--- config.mk ---
export PLATFORM = ihp-sg13g2
export DESIGN_NAME = fifo_wr_arbiter
export DESIGN_NICKNAME = d
export VERILOG_FILES = /design/src/rtl/fifo_wr_arbiter.sv
export SDC_FILE = /design/constraint.sdc
export NUM_CORES = 1
export LEC_CHECK = 0
export BUFFER_PORTS_ARGS = -buffer_cell sg13g2_buf_2
export CAP_MARGIN = 20
export CORE_MARGIN = 35
export CORE_UTILIZATION = 43
export CTS_BUF_LIST = sg13g2_buf_2
export CTS_CLUSTER_DIAMETER = 150
export DETAILED_ROUTE_END_ITERATION = 12
export PLACE_DENSITY_LB_ADDON = 0.25
export SLEW_MARGIN = 20
export SYNTH_ARGS = -nofsm -noshare
export SYNTH_HDL_FRONTEND = slang
export SYNTH_SLANG_ARGS = --single-unit
--- constraint.sdc ---
create_clock -name wclk -period 1.35 [get_ports wclk]
set_clock_uncertainty 0.05 [all_clocks]
set_input_delay 0.135 -clock wclk [delete_from_list [all_inputs] [get_ports wclk]]
set_output_delay 0.135 -clock wclk [all_outputs]
set_load 0.01 [all_outputs]
--- src/rtl/fifo_wr_arbiter.sv ---
// rtl/fifo_wr_arbiter.sv - round-robin burst arbiter for the shared FIFO write port
//
// Shares one FIFO write port among N_REQ requesters in the wclk domain.
// Ownership is granted round-robin and lasts at most MAX_BURST accepted words.
// The registered wfull flag from the FIFO gates every write.
//
// Ports:
//   wclk       write-domain clock
//   wrst_n     asynchronous active-low reset
//   req        per-requester request, held high while the requester has a word
//   req_data   requester i's word at [i*DATA_W +: DATA_W]
//   wfull      registered FIFO full flag
//   gnt        one-hot accept strobe; the word is consumed at this edge
//   winc       FIFO write enable
//   wdata      FIFO write data (owner's slice)
//   owner      current or last owner index
//   busy       high while a burst is in progress
//   stall_cnt  saturating count of owner-requesting cycles blocked by wfull
//
// Build option: FIFO_WR_ARB_PRIO0_EN makes requester 0 strict-priority; the
// remaining requesters rotate round-robin among themselves.

module fifo_wr_arbiter #(
    parameter int N_REQ     = 4,
    parameter int DATA_W    = 8,
    parameter int MAX_BURST = 4
) (
    input  logic                       wclk,
    input  logic                       wrst_n,
    input  logic [N_REQ-1:0]           req,
    input  logic [N_REQ*DATA_W-1:0]    req_data,
    input  logic                       wfull,
    output logic [N_REQ-1:0]           gnt,
    output logic                       winc,
    output logic [DATA_W-1:0]          wdata,
    output logic [$clog2(N_REQ)-1:0]   owner,
    output logic                       busy,
    output logic [15:0]                stall_cnt
);

    localparam int OWN_W  = $clog2(N_REQ);
    localparam int BEAT_W = $clog2(MAX_BURST + 1);
    localparam logic [BEAT_W-1:0] LAST_BEAT = BEAT_W'(MAX_BURST - 1);

    typedef enum logic {
        S_IDLE  = 1'b0,
        S_BURST = 1'b1
    } state_t;

    state_t             state;
    state_t             state_nxt;
    logic [OWN_W-1:0]   rr_ptr;
    logic [OWN_W-1:0]   rr_nxt;
    logic [OWN_W-1:0]   owner_nxt;
    logic [BEAT_W-1:0]  beat;
    logic [BEAT_W-1:0]  beat_nxt;
    logic [15:0]        stall_nxt;

    logic [OWN_W-1:0]   pick;
    logic               pick_vld;
    logic [OWN_W-1:0]   cand;
    logic [OWN_W-1:0]   release_ptr;
    logic               owner_req;
    logic               accept;

    // Modular add on an index that need not be a power of two.
    function automatic logic [OWN_W-1:0] wrap_add(input logic [OWN_W-1:0] base, input int off);
        int s;
        s = int'(base) + off;
        if (s >= N_REQ) begin
            s = s - N_REQ;
        end
        return OWN_W'(s);
    endfunction

    assign owner_req = req[owner];
    assign accept    = (state == S_BURST) && owner_req && !wfull;

    // Rotating search from rr_ptr. Walking the offsets from the far end down
    // lets the nearest requesting index overwrite any farther one.
    always_comb begin
        pick     = '0;
        pick_vld = 1'b0;
        cand     = '0;
        for (int i = N_REQ - 1; i >= 0; i--) begin
            cand = wrap_add(rr_ptr, i);
`ifdef FIFO_WR_ARB_PRIO0_EN
            if (req[cand] && (cand != '0)) begin
`else
            if (req[cand]) begin
`endif
                pick     = cand;
                pick_vld = 1'b1;
            end
        end
`ifdef FIFO_WR_ARB_PRIO0_EN
        if (req[0]) begin
            pick     = '0;
            pick_vld = 1'b1;
        end
`endif
    end

    // Pointer to load when the current burst ends.
    always_comb begin
        release_ptr = wrap_add(owner, 1);
`ifdef FIFO_WR_ARB_PRIO0_EN
        // Priority bursts leave the rotation among the others untouched.
        if (owner == '0) begin
            release_ptr = rr_ptr;
        end
`endif
    end

    // State register
    always_ff @(posedge wclk or negedge wrst_n) begin
        if (!wrst_n) begin
            state     <= S_IDLE;
            owner     <= '0;
            rr_ptr    <= '0;
            beat      <= '0;
            stall_cnt <= '0;
        end else begin
            state     <= state_nxt;
            owner     <= owner_nxt;
            rr_ptr    <= rr_nxt;
            beat      <= beat_nxt;
            stall_cnt <= stall_nxt;
        end
    end

    // Next-state logic
    always_comb begin
        state_nxt = state;
        owner_nxt = owner;
        rr_nxt    = rr_ptr;
        beat_nxt  = beat;
        stall_nxt = stall_cnt;
        case (state)
            S_IDLE: begin
                if (pick_vld) begin
                    state_nxt = S_BURST;
                    owner_nxt = pick;
                    beat_nxt  = '0;
                end
            end
            S_BURST: begin
                if (!owner_req) begin
                    state_nxt = S_IDLE;
                    rr_nxt    = release_ptr;
                end else if (wfull) begin
                    if (stall_cnt != 16'hFFFF) begin
                        stall_nxt = stall_cnt + 16'd1;
                    end
                end else begin
                    beat_nxt = beat + BEAT_W'(1);
                    if (beat == LAST_BEAT) begin
                        state_nxt = S_IDLE;
                        rr_nxt    = release_ptr;
                    end
                end
            end
            default: begin
                state_nxt = S_IDLE;
            end
        endcase
    end

    // Outputs: only the owner's request and data reach the write port.
    always_comb begin
        gnt = '0;
        if (accept) begin
            gnt[owner] = 1'b1;
        end
        winc  = accept;
        wdata = req_data[int'(owner)*DATA_W +: DATA_W];
        busy  = (state == S_BURST);
    end

endmodule

--- ihp-sg13g2_excerpts/config.mk ---
# Excerpt of ihp-sg13g2/config.mk
# The design's config.mk overrides what is set with ?=.
export DONT_USE_CELLS += \
sg13g2_lgcp_1 \
sg13g2_sighold \
sg13g2_slgcp_1 \
sg13g2_dfrbp_2
export MIN_ROUTING_LAYER    ?= Metal2
export MAX_ROUTING_LAYER    ?= Metal5
--- ihp-sg13g2_excerpts/tech.lef ---
# Excerpt of ihp-sg13g2/lef/sg13g2_tech.lef
LAYER Metal2
  TYPE ROUTING ;
  DIRECTION VERTICAL ;
  PITCH 0.48 ;
  WIDTH 0.20 ;
END Metal2
LAYER Metal3
  TYPE ROUTING ;
  DIRECTION HORIZONTAL ;
  PITCH 0.42 ;
  WIDTH 0.20 ;
END Metal3
LAYER Metal4
  TYPE ROUTING ;
  DIRECTION VERTICAL ;
  PITCH 0.48 ;
  WIDTH 0.20 ;
END Metal4
LAYER Metal5
  TYPE ROUTING ;
  DIRECTION HORIZONTAL ;
  PITCH 0.42 ;
  WIDTH 0.20 ;
END Metal5
# Excerpt of ihp-sg13g2/lef/sg13g2_stdcell.lef
SITE CoreSite
  CLASS CORE ;
  SIZE 0.48 BY 3.78 ;
END CoreSite
--- ihp-sg13g2_excerpts/setRC.tcl ---
# Excerpt of ihp-sg13g2/setRC.tcl
# kohm/um and pF/um, for estimates until the routed wires are extracted.
set_layer_rc -layer Metal2 -resistance 2.53519E-03 -capacitance 1.69121E-04
set_layer_rc -layer Metal3 -resistance 1.54329E-03 -capacitance 1.82832E-04
set_layer_rc -layer Metal4 -resistance 6.31424E-04 -capacitance 1.66454E-04
set_layer_rc -layer Metal5 -resistance 6.84051E-04 -capacitance 8.57431E-05
set_wire_rc -signal -resistance 2.07259E-03 -capacitance 1.73072E-04
set_wire_rc -clock -resistance 2.48603E-03 -capacitance 1.44812E-04
--- ihp-sg13g2_excerpts/cells.lib ---
/* An excerpt, not the whole library; the values are those that the flow read. Cells: for some kinds
   of gate, the type with the most total area after synthesis of the first run. Some cells of the
   worst setup path after synthesis of the first run are included. Some of that path's arcs have
   their delay table, in full. Of an arc's conditions, only those that set its delay on the path are
   kept. Other cells, attributes and tables are omitted. */
/* ihp-sg13g2/lib/sg13g2_stdcell_typ_1p20V_25C.lib */
library (sg13g2_stdcell_typ_1p20V_25C) {
  delay_model : table_lookup;
  capacitive_load_unit (1,pf);
  leakage_power_unit : "1pW";
  time_unit : "1ns";
  voltage_unit : "1V";
  nom_temperature : 25;
  nom_voltage : 1.2;
  operating_conditions (sg13g2_stdcell_typ_1p20V_25C) {
    process : 1;
    temperature : 25;
    voltage : 1.2;
  }
  lu_table_template (TIMING_DELAY_7x7ds1) {
    variable_1 : input_net_transition;
    variable_2 : total_output_net_capacitance;
  }
  cell (sg13g2_and4_1) {
    area : 14.5152;
    pin (X) {
      direction : "output";
      function : "(A*B*C*D)";
      timing () {
        related_pin : "D";
        timing_sense : positive_unate;
        timing_type : combinational;
        cell_rise (TIMING_DELAY_7x7ds1) {
          index_1 ("0.0186, 0.0966, 0.174, 0.3294, 0.6408, 1.263, 2.5074");
          index_2 ("0.001, 0.0234, 0.039, 0.0648, 0.108, 0.18, 0.3");
          values ( \
            "0.139669, 0.222515, 0.268042, 0.340424, 0.460277, 0.659686, 0.992166", \
            "0.167619, 0.250848, 0.296248, 0.368772, 0.488779, 0.688332, 1.02136", \
            "0.188147, 0.272422, 0.317811, 0.390374, 0.51056, 0.710065, 1.04319", \
            "0.219707, 0.306693, 0.352879, 0.425586, 0.545731, 0.74549, 1.07782", \
            "0.266848, 0.358678, 0.406037, 0.478739, 0.599117, 0.799065, 1.13135", \
            "0.328531, 0.433812, 0.482444, 0.556144, 0.67682, 0.876498, 1.209", \
            "0.406744, 0.535035, 0.590055, 0.667628, 0.790693, 0.991839, 1.32368" \
          );
        }
      }
    }
    pin (A) {
      direction : "input";
      capacitance : 0.00236977;
    }
    pin (B) {
      direction : "input";
      capacitance : 0.00249579;
    }
    pin (C) {
      direction : "input";
      capacitance : 0.00249119;
    }
    pin (D) {
      direction : "input";
      capacitance : 0.00249915;
    }
  }
  cell (sg13g2_dfrbpq_1) {
    area : 48.9888;
    cell_leakage_power : 510.516;
    pin (Q) {
      direction : "output";
      function : "IQ";
    }
    pin (CLK) {
      direction : "input";
      capacitance : 0.00276968;
    }
    pin (D) {
      direction : "input";
      capacitance : 0.00141962;
    }
    pin (RESET_B) {
      direction : "input";
      capacitance : 0.00508666;
    }
    ff (IQ,IQN) {
      clear : "RESET_B'";
      clocked_on : "CLK";
      next_state : "D";
    }
  }
  cell (sg13g2_mux4_1) {
    area : 38.1024;
    cell_leakage_power : 464.975;
    pin (X) {
      direction : "output";
      function : "(A0*(!S0*!S1))+(A1*(S0*!S1))+(A2*(!S0*S1))+(A3*(S0*S1))";
      timing () {
        related_pin : "S0";
        timing_sense : negative_unate;
        timing_type : combinational;
        when : "(A2 * !A3 * S1)";
        cell_rise (TIMING_DELAY_7x7ds1) {
          index_1 ("0.0186, 0.0966, 0.174, 0.3294, 0.6408, 1.263, 2.5074");
          index_2 ("0.001, 0.0234, 0.039, 0.0648, 0.108, 0.18, 0.3");
          values ( \
            "0.175779, 0.256402, 0.301511, 0.373926, 0.494211, 0.694209, 1.02728", \
            "0.21308, 0.294029, 0.338883, 0.411314, 0.532334, 0.731548, 1.06431", \
            "0.238237, 0.318773, 0.363891, 0.436381, 0.556708, 0.756573, 1.09035", \
            "0.275811, 0.356416, 0.401294, 0.473722, 0.594029, 0.793962, 1.12679", \
            "0.329027, 0.40965, 0.454814, 0.527097, 0.647316, 0.847113, 1.1798", \
            "0.400326, 0.482234, 0.526959, 0.59931, 0.719753, 0.919616, 1.25221", \
            "0.490342, 0.573973, 0.618512, 0.691125, 0.811876, 1.01172, 1.34459" \
          );
        }
      }
    }
    pin (A0) {
      direction : "input";
      capacitance : 0.0027824;
    }
    pin (A1) {
      direction : "input";
      capacitance : 0.00275974;
    }
    pin (A2) {
      direction : "input";
      capacitance : 0.00278105;
    }
    pin (A3) {
      direction : "input";
      capacitance : 0.00284281;
    }
    pin (S0) {
      direction : "input";
      capacitance : 0.00824878;
    }
    pin (S1) {
      direction : "input";
      capacitance : 0.00501805;
    }
  }
  cell (sg13g2_nand2_1) {
    area : 7.2576;
    cell_leakage_power : 81.2456;
    pin (Y) {
      direction : "output";
      function : "!(A*B)";
    }
    pin (A) {
      direction : "input";
      capacitance : 0.00288593;
    }
    pin (B) {
      direction : "input";
      capacitance : 0.00297812;
    }
  }
  cell (sg13g2_o21ai_1) {
    area : 9.072;
    cell_leakage_power : 126.64;
    pin (Y) {
      direction : "output";
      function : "!((A1+A2)*B1)";
    }
    pin (A1) {
      direction : "input";
      capacitance : 0.00337155;
    }
    pin (A2) {
      direction : "input";
      capacitance : 0.0033406;
    }
    pin (B1) {
      direction : "input";
      capacitance : 0.00320963;
    }
  }
  cell (sg13g2_xnor2_1) {
    area : 14.5152;
    cell_leakage_power : 194.767;
    pin (Y) {
      direction : "output";
      function : "!(A^B)";
    }
    pin (A) {
      direction : "input";
      capacitance : 0.00562179;
    }
    pin (B) {
      direction : "input";
      capacitance : 0.00508831;
    }
  }
}
# --- Word level (Yosys, flattened, before mapping) ---
# Cells that the tools add are included.
totals:
  register_bits: 24
  inputBits: 39
  out_inout_bits: 32
  elab_cells: 82
op_classes:
  addsub: 11
  n_lt_le_gt_ge: 11
  n_eq_ne: 7
  shifts: 1
  mux: 38
  n_bitwise: 1
  reduce_logical: 8
ops:
  columns: ["op", "n"]
  rows:
  - ["32-bit by 6-bit indexed part select with 8-bit output", 1]
  - ["2-bit 2-to-1 mux", 12]
  - ["16-bit by 1-bit adder with 16-bit output, second input constant", 1]
  - ["16-bit inequality test, second input constant", 1]
  - ["2-bit by 3-bit less-than comparator with 1-bit output, second input constant", 5]
  - ["1-bit 2-to-1 mux", 14]
  - ["3-bit greater-or-equal comparator, second input constant", 4]
  - ["1-bit binary-select mux with 2-bit select", 5]
  - ["2-bit by 1-bit subtractor with 2-bit output, second input constant", 5]
  - ["3-bit 2-to-1 mux", 3]
  - ["2-bit by 1-bit adder with 3-bit output, second input constant", 2]
  - ["2-bit by 2-bit adder with 3-bit output, second input constant", 2]
  - ["2-bit inequality test, second input constant", 3]
  - ["3-bit case mux with 2 select lines", 1]
  - ["3-bit AND reduction", 2]
  - ["4-bit 2-to-1 mux", 1]
  - ["2-bit by 1-bit inequality test with 1-bit output, second input constant", 2]
  - ["4-bit AND reduction", 1]
  - ["3-bit by 1-bit adder with 3-bit output, second input constant", 1]
  - ["3-bit by 2-bit equality test with 1-bit output, second input constant", 1]
  - ["2-bit by 3-bit greater-or-equal comparator with 1-bit output, second input constant", 1]
  - ["1-bit logical AND", 3]
  - ["1-bit demux with 2-bit select", 1]
  - ["2-bit by 1-bit greater-or-equal comparator with 1-bit output, second input constant", 1]
  - ["4 further kinds", 4]

# --- Longest topological paths before layout ---
# Gate-level depths: netlist of the first run.
depth:
  word_depth: 11
  depth_mapped: 6
  depth_no_buf: 5

# --- Worst setup path after synthesis of the first run ---
# Ideal clock, no wire load.
synth_path:
  kind: "reg2reg"
  start: "reg owner[0]"
  end: "reg stall_cnt[14]"
  setup_time_ns: 0.122
  arrival_time_ns: 1.194
  required_time_ns: 1.178
  path_slack_ns: -0.016
  stages_incl_launch_ff: 7
  n_path_buf: 1
  synth_period_minus_slack_ns: 1.366
  cell_sequence: "dfrbpq_1 buf_8 mux4_1 nand4_1 nor2_1 and4_1 mux2_1"
synth_between:
  elab_chain_len: 3
synth_rtl:
  columns: ["item", "line", "source"]
  rows:
  - ["start: declaration", "36", "output logic [$clog2(N_REQ)-1:0] owner,"]
  - ["start signal: assignment", "125", "owner <= owner_nxt;"]
  - ["1-bit binary-select mux with 2-bit select", "76", "assign owner_req = req[owner];"]
  - ["1-bit 2-to-1 mux (not written as such)", "76", null]
  - ["4-bit AND reduction (no line)", null, null]
  - ["end signal: assignment", "128", "stall_cnt <= stall_nxt;"]
  - ["end: declaration", "38", "output logic [15:0] stall_cnt"]
# Every way passes these cells. The select of a mux whose other input is x is not followed.
# A chain may end at the register's enable or synchronous reset.

# --- Worst setup path in the final report of the first run ---
layout_path:
  start: "reg owner[0]"
  end: "reg stall_cnt[10]"
# The elaborated chain is that of the path after synthesis.

# --- Use of the excerpt's cells after synthesis of the first run ---
synth_cell_usage:
  columns: ["cell_type", "n", "area_um2"]
  rows:
  - ["dfrbpq_1", 24, 1175.7]
  - ["mux4_1", 9, 342.9]
  - ["xnor2_1", 8, 116.1]
  - ["nand2_1", 14, 101.6]
  - ["o21ai_1", 10, 90.7]
  - ["and4_1", 4, 58.1]
  - ["other types (20)", 69, 711.1]
  - ["total", 138, 2596.3]

# --- Cell delays on the worst setup path before layout of the first run ---
# Ideal clock, no wire load.
synth_path_start:
  kind: "reg2reg"
  launch_clock_arrival_ns: 0.0000
synth_arcs:
  columns: ["cell_type", "arc", "edges", "input_slew_ns", "output_load_pF", "cell_delay_ns"]
  rows:
  - ["dfrbpq_1", "CLK->Q", "rise->fall", 0.0000, 0.0184, 0.1879]
  - ["buf_8", "A->X", "fall->fall", 0.0644, 0.0241, 0.0931]
  - ["mux4_1", "S0->X", "fall->rise", 0.0261, 0.0152, 0.2304]
  - ["nand4_1", "B->Y", "rise->fall", 0.0816, 0.0147, 0.2039]
  - ["nor2_1", "A->Y", "fall->rise", 0.1974, 0.0076, 0.1276]
  - ["and4_1", "D->X", "rise->rise", 0.0996, 0.0080, 0.1942]
  - ["mux2_1", "S->X", "rise->fall", 0.0587, 0.0014, 0.1570]
synth_path_end:
  arrival_time_ns: 1.1942
  required_time_ns: 1.1779
  path_slack_ns: -0.0163

==> results of run 1 <==
[power breakdown]
| part | total [mW] | internal [mW] | switching (mW) |
|---|---|---|---|
| sequential | 1.37 | 1.22 | 0.151 |
| clock | 0.210 | 0.0741 | 0.136 |
| combinational | 1.11 | 0.635 | 0.476 |
| total | 2.69 | 1.93 | 0.764 |
[repair_timing]
item | in CTS | in global routing
setup buffers | 0 | 3
setup endpoints to repair | 7 | 16
resized for setup | 4 | 8
pin swaps | 0 | 1
[cell type report]
| cell class | instances | area (um2) | share of cell area [%] |
|---|---|---|---|
| Inverter | 11 | 59.9 | 1.76 |
| Sequential cell | 24 | 1180 | 34.8 |
| Clock buffer | 5 | 45.4 | 1.34 |
| Timing Repair Buffer | 85 | 764 | 22.5 |
| Multi-Input combinational cell | 99 | 1340 | 39.6 |
[path summary, 6_finish.rpt]
check	end	slack, ns	depth (start not counted)
setup / recovery	stall_cnt[10]$_DFFE_PN0P_	0.05	7
hold / removal	stall_cnt[0]$_DFFE_PN0P_	0.10	1
min in group wclk	owner[1]$_DFFE_PN0P_	0.18	3
setup reg to reg	stall_cnt[10]$_DFFE_PN0P_	0.05	7
hold reg to reg	stall_cnt[10]$_DFFE_PN0P_	0.25	1
max in group asynchronous	stall_cnt[8]$_DFFE_PN0P_	0.85	2
[worst max-delay path, delay by kind of cell, from the launching register on]
family | cells | cell delay [ns]
XOR/XNOR | 1 | 0.09
AND/OR/NAND/NOR | 2 | 0.35
multiplexers | 1 | 0.22
flip-flops | 1 | 0.21
buffers and inverters | 3 | 0.27
[registers in the layout, indices dropped and copies added, names as in the netlist]
| register | count |
|---|---|
| beat | 3 |
| stall_cnt | 16 |
| owner | 2 |
| busy | 1 |
| rr_ptr | 2 |
[cells in the final DEF (no fill, tap or decap), types with 2 or more instances in the layout]
cell type	netlist	final
nand2b_1	2	2
a22oi_1	3	3
nand2_1	14	14
dfrbpq_2	0	2
xor2_1	3	3
mux2_1	8	8
buf_2	1	78
xnor2_1	8	8
a21oi_1	4	3
nand4_1	5	5
mux4_1	9	9
buf_1	2	10
and4_1	4	4
buf_4	0	2
o21ai_1	10	10
and2_1	5	5
inv_1	11	11
nor2_2	0	2
nor2_1	5	3
dfrbpq_1	24	22
nor2b_1	2	2
nand3_1	5	5
or2_1	4	4
nor4_1	3	2
[layer usage]
metal / GRT usage, % / routed length (um) / vias to the layer above
Metal1: - / - / 698
Metal2: 10.8 / 4040 / 602
Metal3: 6.97 / 3110 / 12
Metal4: 0 / 60 / 0
Metal5: 0 / 0 / -
[cells by family after synthesis]
| family | Yosys count | share of synthesized area (%) |
|---|---|---|
| buffers and inverters | 15 | 4.12 |
| xor gates and xnor gates | 11 | 6.15 |
| muxes | 17 | 18.8 |
| DFF | 24 | 45.3 |
| and+or+nand+nor | 52 | 18.4 |
| AOI/OAI and AO/OA | 19 | 7.19 |
[per-stage QoR]
stage	TNS, ns	power [mW]
finish	0	2.69
detailed placement	0	2.48
global route	-0.00951	2.83
floorplan	0	2.09
CTS	0	2.70
global placement	0	2.45
==> metrics.md, run 1 <==
| Metric | Value |
|---|---|
| R2R Path Start | owner[0]$_DFFE_PN0P_ |
| I/O pin count | 71 |
| Mean post-synth cell area | 18.8 um2 |
| WS Path Type | flip-flop to flip-flop |
| Port bufs | 70 |
| Die height | 148 um |
| # DRC | 0 |
| Max-fanout violation count | 0 |
| Die Span X | 148 um |
| Post-synthesis cell type count | 26 |
| CP Launch Type | flip-flop |
| Fin util | roughly three fifths |
| Placeable Area | between 5000 and 6000 um2 |
| # setup viols final | 0 |
| Via count | 1312 |
| Synth top area share | 45.3% |
| Critical path, cell by cell | mux4_1 > nand4_1 > buf_2 > buf_1 > buf_1 > or4_1 > xnor2_1 |
| Tapcells | 0 |
| Sink Count | 24 |
| Clock Pin Slew Worst Setup and Hold Paths | 0.07 ns |
| Syn_nets | 177 |
| Tmin final | 1.30 ns |
| Largest net degree at the start of global routing | 9 |
| Worst-Margin Slew | roughly 0.25 ns |
| Slew Limit Fails | 0 |
| Yosys warnings | 1 |
| Total grt overflow | 0 |
| Final net count | 265 |
| CTS tree | done |
| Dpl cell area | 3270 um2 |
| Syn Inst Count | 138 |
| Clk buf depth | 2 |
| Antenna cell count | 0 |
| Crit path max fanout | 3 |
| Drt wl/cell | roughly 32 um |
| Synthesis-stage register bit count | 24 |
| Worst relative slew slack | 90.2% |
| CP peak stage delay | 0.22 ns |
| Post-synth top cells | 24 x dfrbpq_1, 14 x nand2_1, 11 x inv_1 |
| Non-Filler Instances | 224 |
| Placed insts | 216 |
| # hold bufs at CTS | 0 |
| Top-count cell post-synth | dfrbpq_1 |
| Total Wirelength | 7220 um |
| WHS | 0.102 ns |
| Initial antenna violation count | 0 |
| Peak VDD IR | 6.43 mV |
| Pwr/cell area | 794 nW/um2 |
| Skew-Pair Late Insertion Delay | ~0.20 ns |
| Row Count | 19 |
| Vias in the first global route | 1330 |
| FILL cells | 290 |
| CTS root buf | buf_2 |
| WP data arrival | 1.34 ns |
| Leakage power | between 150 and 200 nW |
| Final Cycle Share | 96.2% |
| Synth Cell Area | 2600 um2 |
| Fmax achieved | 0.770 GHz |
| Max cap viols | 0 |
| Area Overhead vs Synth | 30.7% |
| Die area | 21800 um2 |
| Worst hold path type | input port to async pin |
| Post-detailed-route count of antenna-violating nets | 0 |
| 1st-iter DRT viols | 80 |
| Status | finished clean |
| TritonCTS Buffers | 5 |
| Cell area after layout | 3390 um2 |
| Gpl congestion | between 0.5 and 0.6 |
| Post-place setup slack | 0.0363 ns |
| Router iterations before antenna repair | 4 |
| Most used flip-flop cell after synthesis | dfrbpq_1 |
| Cell accounting for the most synthesized area | dfrbpq_1 |
| Drt via density | around 6 |
| Final WS setup | between 0.05 and 0.06 ns |
| Detailed Place HPWL | 6300 um |
| Worst Setup SP | owner[0]$_DFFE_PN0P_ |
| CTS H-tree lvls | 2 |
| Final Hold Fails | 0 |
| Post-synthesis sequential area ratio | between 40% and 50% |
| Synth top area cells | dfrbpq_1 45%, mux4_1 13%, mux2_1 5.6% |
| CP dominant cell by count | buf_1 |
| First-pass GRT wire length | a little over 10000 um |
| Share of layout cells above drive strength 1 | 38.8% |
| Slowest cell on crit path | mux4_1 |
| Initial core utilization | 46.8% |
| Crit. End Element | flip-flop |
| Req. time, crit path | 1.39 ns |
| GRT Overall Usage | 4.34% |
Power figures use the tool's default switching activity.
==> inputs of run 2 (changes only) <==
--- a/constraint.sdc
+++ b/constraint.sdc
@@ -3,3 +3,3 @@
 set_input_delay 0.135 -clock wclk [delete_from_list [all_inputs] [get_ports wclk]]
 set_output_delay 0.135 -clock wclk [all_outputs]
-set_load 0.01 [all_outputs]
+set_load 0.1 [all_outputs]
==> run 2 against run 1 <==
Effect of this change:
- combinational power rose by 86%
- global-route usage rose by 0.17 points
- largest power group is now combinational cells
- highest routed layer unchanged
- worst hold slack improved by 0.022 ns
- sequential power barely moved
- critical path depth fell by 1
- die area did not move
- routed wire length rose by 4.0%
- flip-flop and latch count did not move
- register-to-register slack improved by 0.03 ns
- clock power rose by 24%
- via count rose by 1.2%
- power rose by 37%
==> metrics.md, run 2 (same netlist as run 1, synthesis figures left out) <==
| Metric | Value |
|---|---|
| Router iterations before antenna repair | 4 |
| Initial antenna violation count | 0 |
| Tmin final | 1.27 ns |
| Via count | approximately 1300 |
| Die height | 148 um |
| Gpl congestion | 0.477 |
| Fmax achieved | 0.789 GHz |
| Clock Pin Slew Worst Setup and Hold Paths | 0.08 ns |
| Crit path max fanout | 4 |
| Pwr/cell area | 1060 nW/um2 |
| Drt wl/cell | 33.4 um |
| Critical path, cell by cell | mux4_1 > buf_1 > nand2_1 > a21oi_1 > nand4_1 > xnor2_1 |
| Max-fanout violation count | 0 |
| Die area | 21800 um2 |
| 1st-iter DRT viols | 90 |
| Placeable Area | roughly 5600 um2 |
| Antenna cell count | 0 |
| Largest net degree at the start of global routing | 9 |
| Slew Limit Fails | 0 |
| Share of layout cells above drive strength 1 | 46.2% |
| Die Span X | between 100 and 150 um |
| Tapcells | 0 |
| Port bufs | 70 |
| Skew-Pair Late Insertion Delay | roughly 0.2 ns |
| Biggest regs | stall_cnt x16, beat x3 |
| CTS tree | done |
| Total grt overflow | 0 |
| Detailed Place HPWL | 6650 um |
| Final net count | 263 |
| Worst Setup SP | owner[0]$_DFFE_PN0P_ |
| Most common cell after layout, fill and taps aside | buf_2 |
| # hold bufs at CTS | 0 |
| RSZ-0062 raised after global routing | no |
| CTS H-tree lvls | 2 |
| R2R cell count | 6 |
| Req. time, crit path | 1.38 ns |
| Total Power | 3.70 mW |
| Largest Register | stall_cnt |
| Worst-Margin Slew | between 0.2 and 0.25 ns |
| Row Count | 19 |
| Final Hold Fails | 0 |
| TritonCTS Buffers | 5 |
| Final Cycle Share | 93.9% |
| R2R Path Start | owner[0]$_DFFE_PN0P_ |
| Slowest cell on crit path | mux4_1 |
| Worst hold path type | input port to async pin |
| Most frequent cells in the layout | 77 x buf_2, 17 x dfrbpq_2, 13 x nand2_1 |
| Vias in the first global route | 1310 |
| Max cap viols | 0 |
| Largest register FFs | 16 |
| FILL cells | between 200 and 300 |
| Worst relative slew slack | between 90 and 100% |
| Area Overhead vs Synth | 34.0% |
| Initial core utilization | between 40% and 50% |
| Sink Count | 24 |
| Crit. End Element | flip-flop |
| GRT Overall Usage | ~4.5% |
| Total Wirelength | ~7500 um |
| Clk buf depth | 2 |
| I/O pin count | 71 |
| First-pass GRT wire length | roughly 10000 um |
| Peak VDD IR | 7.50 mV |
| Drt via density | 5.90 |
| # DRC | 0 |
| WS Path Type | flip-flop to flip-flop |
| Fin Setup TNS | 0 ns |
| CP peak stage delay | 0.22 ns |
| Leakage power | 152 nW |
| CP Launch Type | flip-flop |
| Post-detailed-route count of antenna-violating nets | 0 |
| Status | finished clean |
| # setup viols final | 0 |
| CTS root buf | buf_2 |
| WP data arrival | roughly 1.3 ns |
[run 2: cell count changes in the layout (fill, tap and decap cells not counted), moves of 2 or more]
cell and delta:
nor4_1 -2, dfrbpq_2 +15, nor4_2 +2, buf_8 +2, nor2_1 +2, dfrbpq_1 -15, nor2_2 -2
[run 2: layout make-up]
class / count / area, um2 / area share [%]
flip-flops and latches: 24 / 1210 / 34.7
inverters: 11 / 59.9 / 1.72
clock buffers: 8 / 72.6 / 2.09
multi-input cells: 99 / 1360 / 39.0
repair buffers: 83 / 782 / 22.5
[run 2: routing by layer]
metal,global-route usage (%),up-vias,routed length [um]
Metal2,13.5,602,4990
Metal1,-,699,-
Metal3,5.27,27,2360
Metal5,0,-,0
Metal4,0.182,0,147
[run 2: worst max-delay path: cells and delay by family (launching register included)]
family	cells	cell delay (ns)
flip-flops	1	0.21
AO/OA/AOI/OAI	1	0.18
multiplexers	1	0.22
AND/OR/NAND/NOR	2	0.25
XOR/XNOR	1	0.12
buffers and inverters	1	0.12
[run 2: repair_timing]
action / in CTS / in global routing
pin swaps: 1 / 2
gates resized for setup: 5 / 4
endpoints found under the setup margin: 8 / 16
setup buffers: 0 / 2
endpoints found under the hold margin: 0 / 0
[run 2: per-stage QoR]
| stage | hold slack (ns) | setup WS, ns | util [%] | std cells | instance area, um2 |
|---|---|---|---|---|---|
| floorplan | 0.182 | -0.174 | - | 138 | 2670 |
| global placement | 0.224 | 0.0500 | 60.2 | 215 | 3340 |
| CTS | 0.130 | -0.0127 | 61.9 | 223 | 3440 |
| finish | 0.124 | 0.0828 | 62.7 | 225 | 3480 |
| global route | 0.119 | 0.0201 | 62.7 | 225 | 3480 |
| detailed placement | 0.237 | -0.000938 | 60.2 | 215 | 3340 |
[run 2: report_power, final]
part	switching, mW	internal (mW)
combinational	1.40	0.665
clock	0.144	0.116
sequential	0.137	1.24
[run 2: final timing paths]
| check | slack [ns] | endpoint |
|---|---|---|
| max in group asynchronous | 0.81 | beat[0]$_DFFE_PN0P_ |
| worst max register to register | 0.08 | stall_cnt[3]$_DFFE_PN0P_ |
| min in group wclk | 0.17 | busy$_DFF_PN0_ |
| worst min register to register | 0.25 | stall_cnt[7]$_DFFE_PN0P_ |
| worst min-delay path | 0.12 | stall_cnt[15]$_DFFE_PN0P_ |
| worst max-delay path | 0.08 | stall_cnt[3]$_DFFE_PN0P_ |
==> inputs of run 3 (changes only) <==
ABC_AREA = 1   (was default)
==> run 3 against run 2 <==
Effect of this change:
- the run now ends with setup timing unresolved
- via count grew 48%
- final area grew 30%
- utilization grew 11 points
- critical path depth grew 6
- critical endpoint is now stall_cnt[2]$_DFFE_PN0P_
- register-to-register slack lost 0.20 ns
- clock power grew 3%
- fmax shrank 14%
- flip-flop and latch count is the same
- count of clock-buffer cells in the layout is the same
- worst hold slack lost 0.0086 ns
- power grew 17%
==> metrics.md, run 3 <==
| Metric | Value |
|---|---|
| Synth top area cells | dfrbpq_1 41%, nand2_1 13%, nand3_1 6.7% |
| Gpl congestion | 0.561 |
| Post-detailed-route count of antenna-violating nets | 0 |
| Max-fanout violation count | 0 |
| WP data arrival | roughly 1.5 ns |
| Most common cell after layout, fill and taps aside | buf_2 |
| Syn Inst Count | 220 |
| Synth Cell Area | ~2800 um2 |
| Die height | 151 um |
| Clk buf depth | 2 |
| Most frequent cells in the layout | 75 x buf_2, 42 x buf_1, 39 x nand2_1 |
| Via count | 1967 |
| Slew Limit Fails | 0 |
| DR WL Metal3 | around 3600 um |
| Total grt overflow | 0 |
| Area Overhead vs Synth | 59.0% |
| Detailed Place HPWL | 6700 um |
| Fmax achieved | 0.680 GHz |
| Post-synthesis sequential area ratio | 41.4% |
| CTS H-tree lvls | 2 |
| Post-place setup slack | -0.0645 ns |
| Worst-Margin Slew | 0.265 ns |
| Final Hold Fails | 0 |
| TritonCTS Buffers | 5 |
| Clock Pin Slew Worst Setup and Hold Paths | approximately 0.07 ns |
| FILL cells | 295 |
| Non-Filler Instances | 357 |
| Drt wl/cell | 25.2 um |
| Peak VDD IR | about 18 mV |
| RSZ-0062 raised after global routing | yes |
| Vias in the first global route | around 1900 |
| Pwr/cell area | roughly 960 nW/um2 |
| Port bufs | 70 |
| Final Cycle Share | 109% |
| Status | finished with violations |
| CTS root buf | buf_2 |
| Final net count | around 400 |
| Mux contribution to synthesized area | 0% |
| Skew-Pair Late Insertion Delay | 0.21 ns |
| Placeable Area | 6130 um2 |
| Antenna cell count | 0 |
| Largest net degree at the start of global routing | 9 |
| WS Path Type | flip-flop to flip-flop |
| Mean post-synth cell area | ~13 um2 |
| Metal4 routed WL | 326 um |
| Placed insts | 318 |
| # setup viols final | 25 |
| Top routing layer in use | Metal4 |
| First-pass GRT wire length | 12900 um |
| Yosys warnings | 1 |
| Simple-gate portion of the synthesized area | 36.2% |
| Crit. End Element | flip-flop |
| Main combinational cell family by area after synthesis | simple AND/OR/NAND/NOR gates |
| Top-count cell post-synth | nand2_1 |
| # hold bufs at CTS | 0 |
| Die area | 22900 um2 |
| Largest Register | stall_cnt |
| # DRC | 0 |
| Compound-Gate Fraction of Synth Area | roughly an eighth |
| Syn_nets | 259 |
| Initial core utilization | 46.3% |
| CTS tree | done |
| Synthesis-stage register bit count | 24 |
| Worst relative slew slack | between 80% and 90% |
| Req. time, crit path | 1.39 ns |
| Fin util | about three quarters |
| 1st-iter DRT viols | 170 |
| Largest register FFs | 16 |
| Row Count | 20 |
| Leakage power | 138 nW |
| Drt via density | ~5.5 |
| Worst hold path type | input port to async pin |
| Die Span X | 151 um |
| Post-synth top cells | 52 x nand2_1, 26 x inv_1, 24 x dfrbpq_1 |
| Total Wirelength | 9000 um |
| Fin Setup TNS | -2.25 ns |
| Router iterations before antenna repair | 4 |
| Total Power | 4.35 mW |
| Synth top area share | roughly 41% |
| FF-to-FF setup slack | -0.12 ns |
| Tapcells | 0 |
| Crit path max fanout | 8 |
| Max cap viols | 0 |
| Sink Count | 24 |
| Xor/xnor cell area share of the yosys netlist | 2.55% |
| Post-synthesis cell type count | 23 |
| Initial antenna violation count | 0 |
| Final WS setup | -0.120 ns |
| Share of layout cells above drive strength 1 | between 40 and 50% |
| CP Launch Type | flip-flop |
| Cell accounting for the most synthesized area | dfrbpq_1 |
| GRT Overall Usage | 4.96% |
| Metal2 Wirelength | 5070 um |
| Most used flip-flop cell after synthesis | dfrbpq_1 |
| Tmin final | 1.47 ns |
| Failing checks | setup timing |
| Biggest regs | stall_cnt x16, beat x3 |
| I/O pin count | 71 |
run 3: cell types whose count changed in the layout (fill, tap and decap cells not counted), sizes merged, moves of 7 or more:
cell	before	now
nand3	5	21
nor2	5	22
nand2	14	62
mux4	9	0
nor3	2	9
inv	11	29
mux2	8	0
a22oi	3	15
buf	91	140
run 3: cell type report:
type | count | area [um2] | share of cell area [%]
clock buffer | 8 | 72.6 | 1.61
inverter | 29 | 180 | 3.98
multi-input combinational | 164 | 1580 | 35.0
sequential | 24 | 1190 | 26.4
timing repair buffer | 132 | 1490 | 33.0
run 3: timing repair:
action                     CTS  global route
setup buffers               27             6
resized for setup           24            22
setup endpoints to repair   26            33
pin swaps                    8            12
run 3: cell families (layout without fill, tap and decap cells):
logic type      after synthesis  after routing
buf+inv                      32            169
compound gates               37             37
xor+xnor                      5              5
simple gates                122            122
flops                        24             24
run 3: worst paths after layout:
| kind | start | to | cells after the start |
|---|---|---|---|
| setup / recovery | stall_cnt[1]$_DFFE_PN0P_ | stall_cnt[2]$_DFFE_PN0P_ | 12 |
| hold reg to reg | stall_cnt[4]$_DFFE_PN0P_ | stall_cnt[4]$_DFFE_PN0P_ | 2 |
| max in group asynchronous | wrst_n | beat[0]$_DFFE_PN0P_ | 2 |
| setup reg to reg | stall_cnt[1]$_DFFE_PN0P_ | stall_cnt[2]$_DFFE_PN0P_ | 12 |
| hold / removal | wrst_n | stall_cnt[12]$_DFFE_PN0P_ | 1 |
| min in group wclk | wfull | busy$_DFF_PN0_ | 4 |
run 3: per-stage QoR:
step	hold WS [ns]	cell area, um2
after floorplan	0.182	2920
after global placement	0.239	3950
after detailed placement	0.243	3950
after CTS	0.112	4350
after global routing	0.103	4520
final	0.116	4520
run 3: layer usage:
| metal | track usage [%] | up-vias |
|---|---|---|
| Metal1 | - | 1015 |
| Metal3 | 7.21 | 53 |
| Metal4 | 0 | 0 |
| Metal2 | 13.3 | 899 |
| Metal5 | 0 | - |
run 3: power breakdown:
group	switching [mW]	total (mW)	internal, mW
Sequential	0.0904	1.28	1.19
Clock	0.154	0.270	0.116
Combinational	1.84	2.79	0.957
run 3: worst max-delay path, cell delays in order (launching register included):
cell	delay [ns]
dfrbpq_2	0.21
nand2_2	0.06
nor3_2	0.08
nand4_1	0.17
nor3_2	0.13
nand3_1	0.14
nor3_2	0.10
nand3_1	0.10
buf_4	0.12
buf_8	0.09
nand2_2	0.03
nand2_2	0.05
nand2_2	0.03
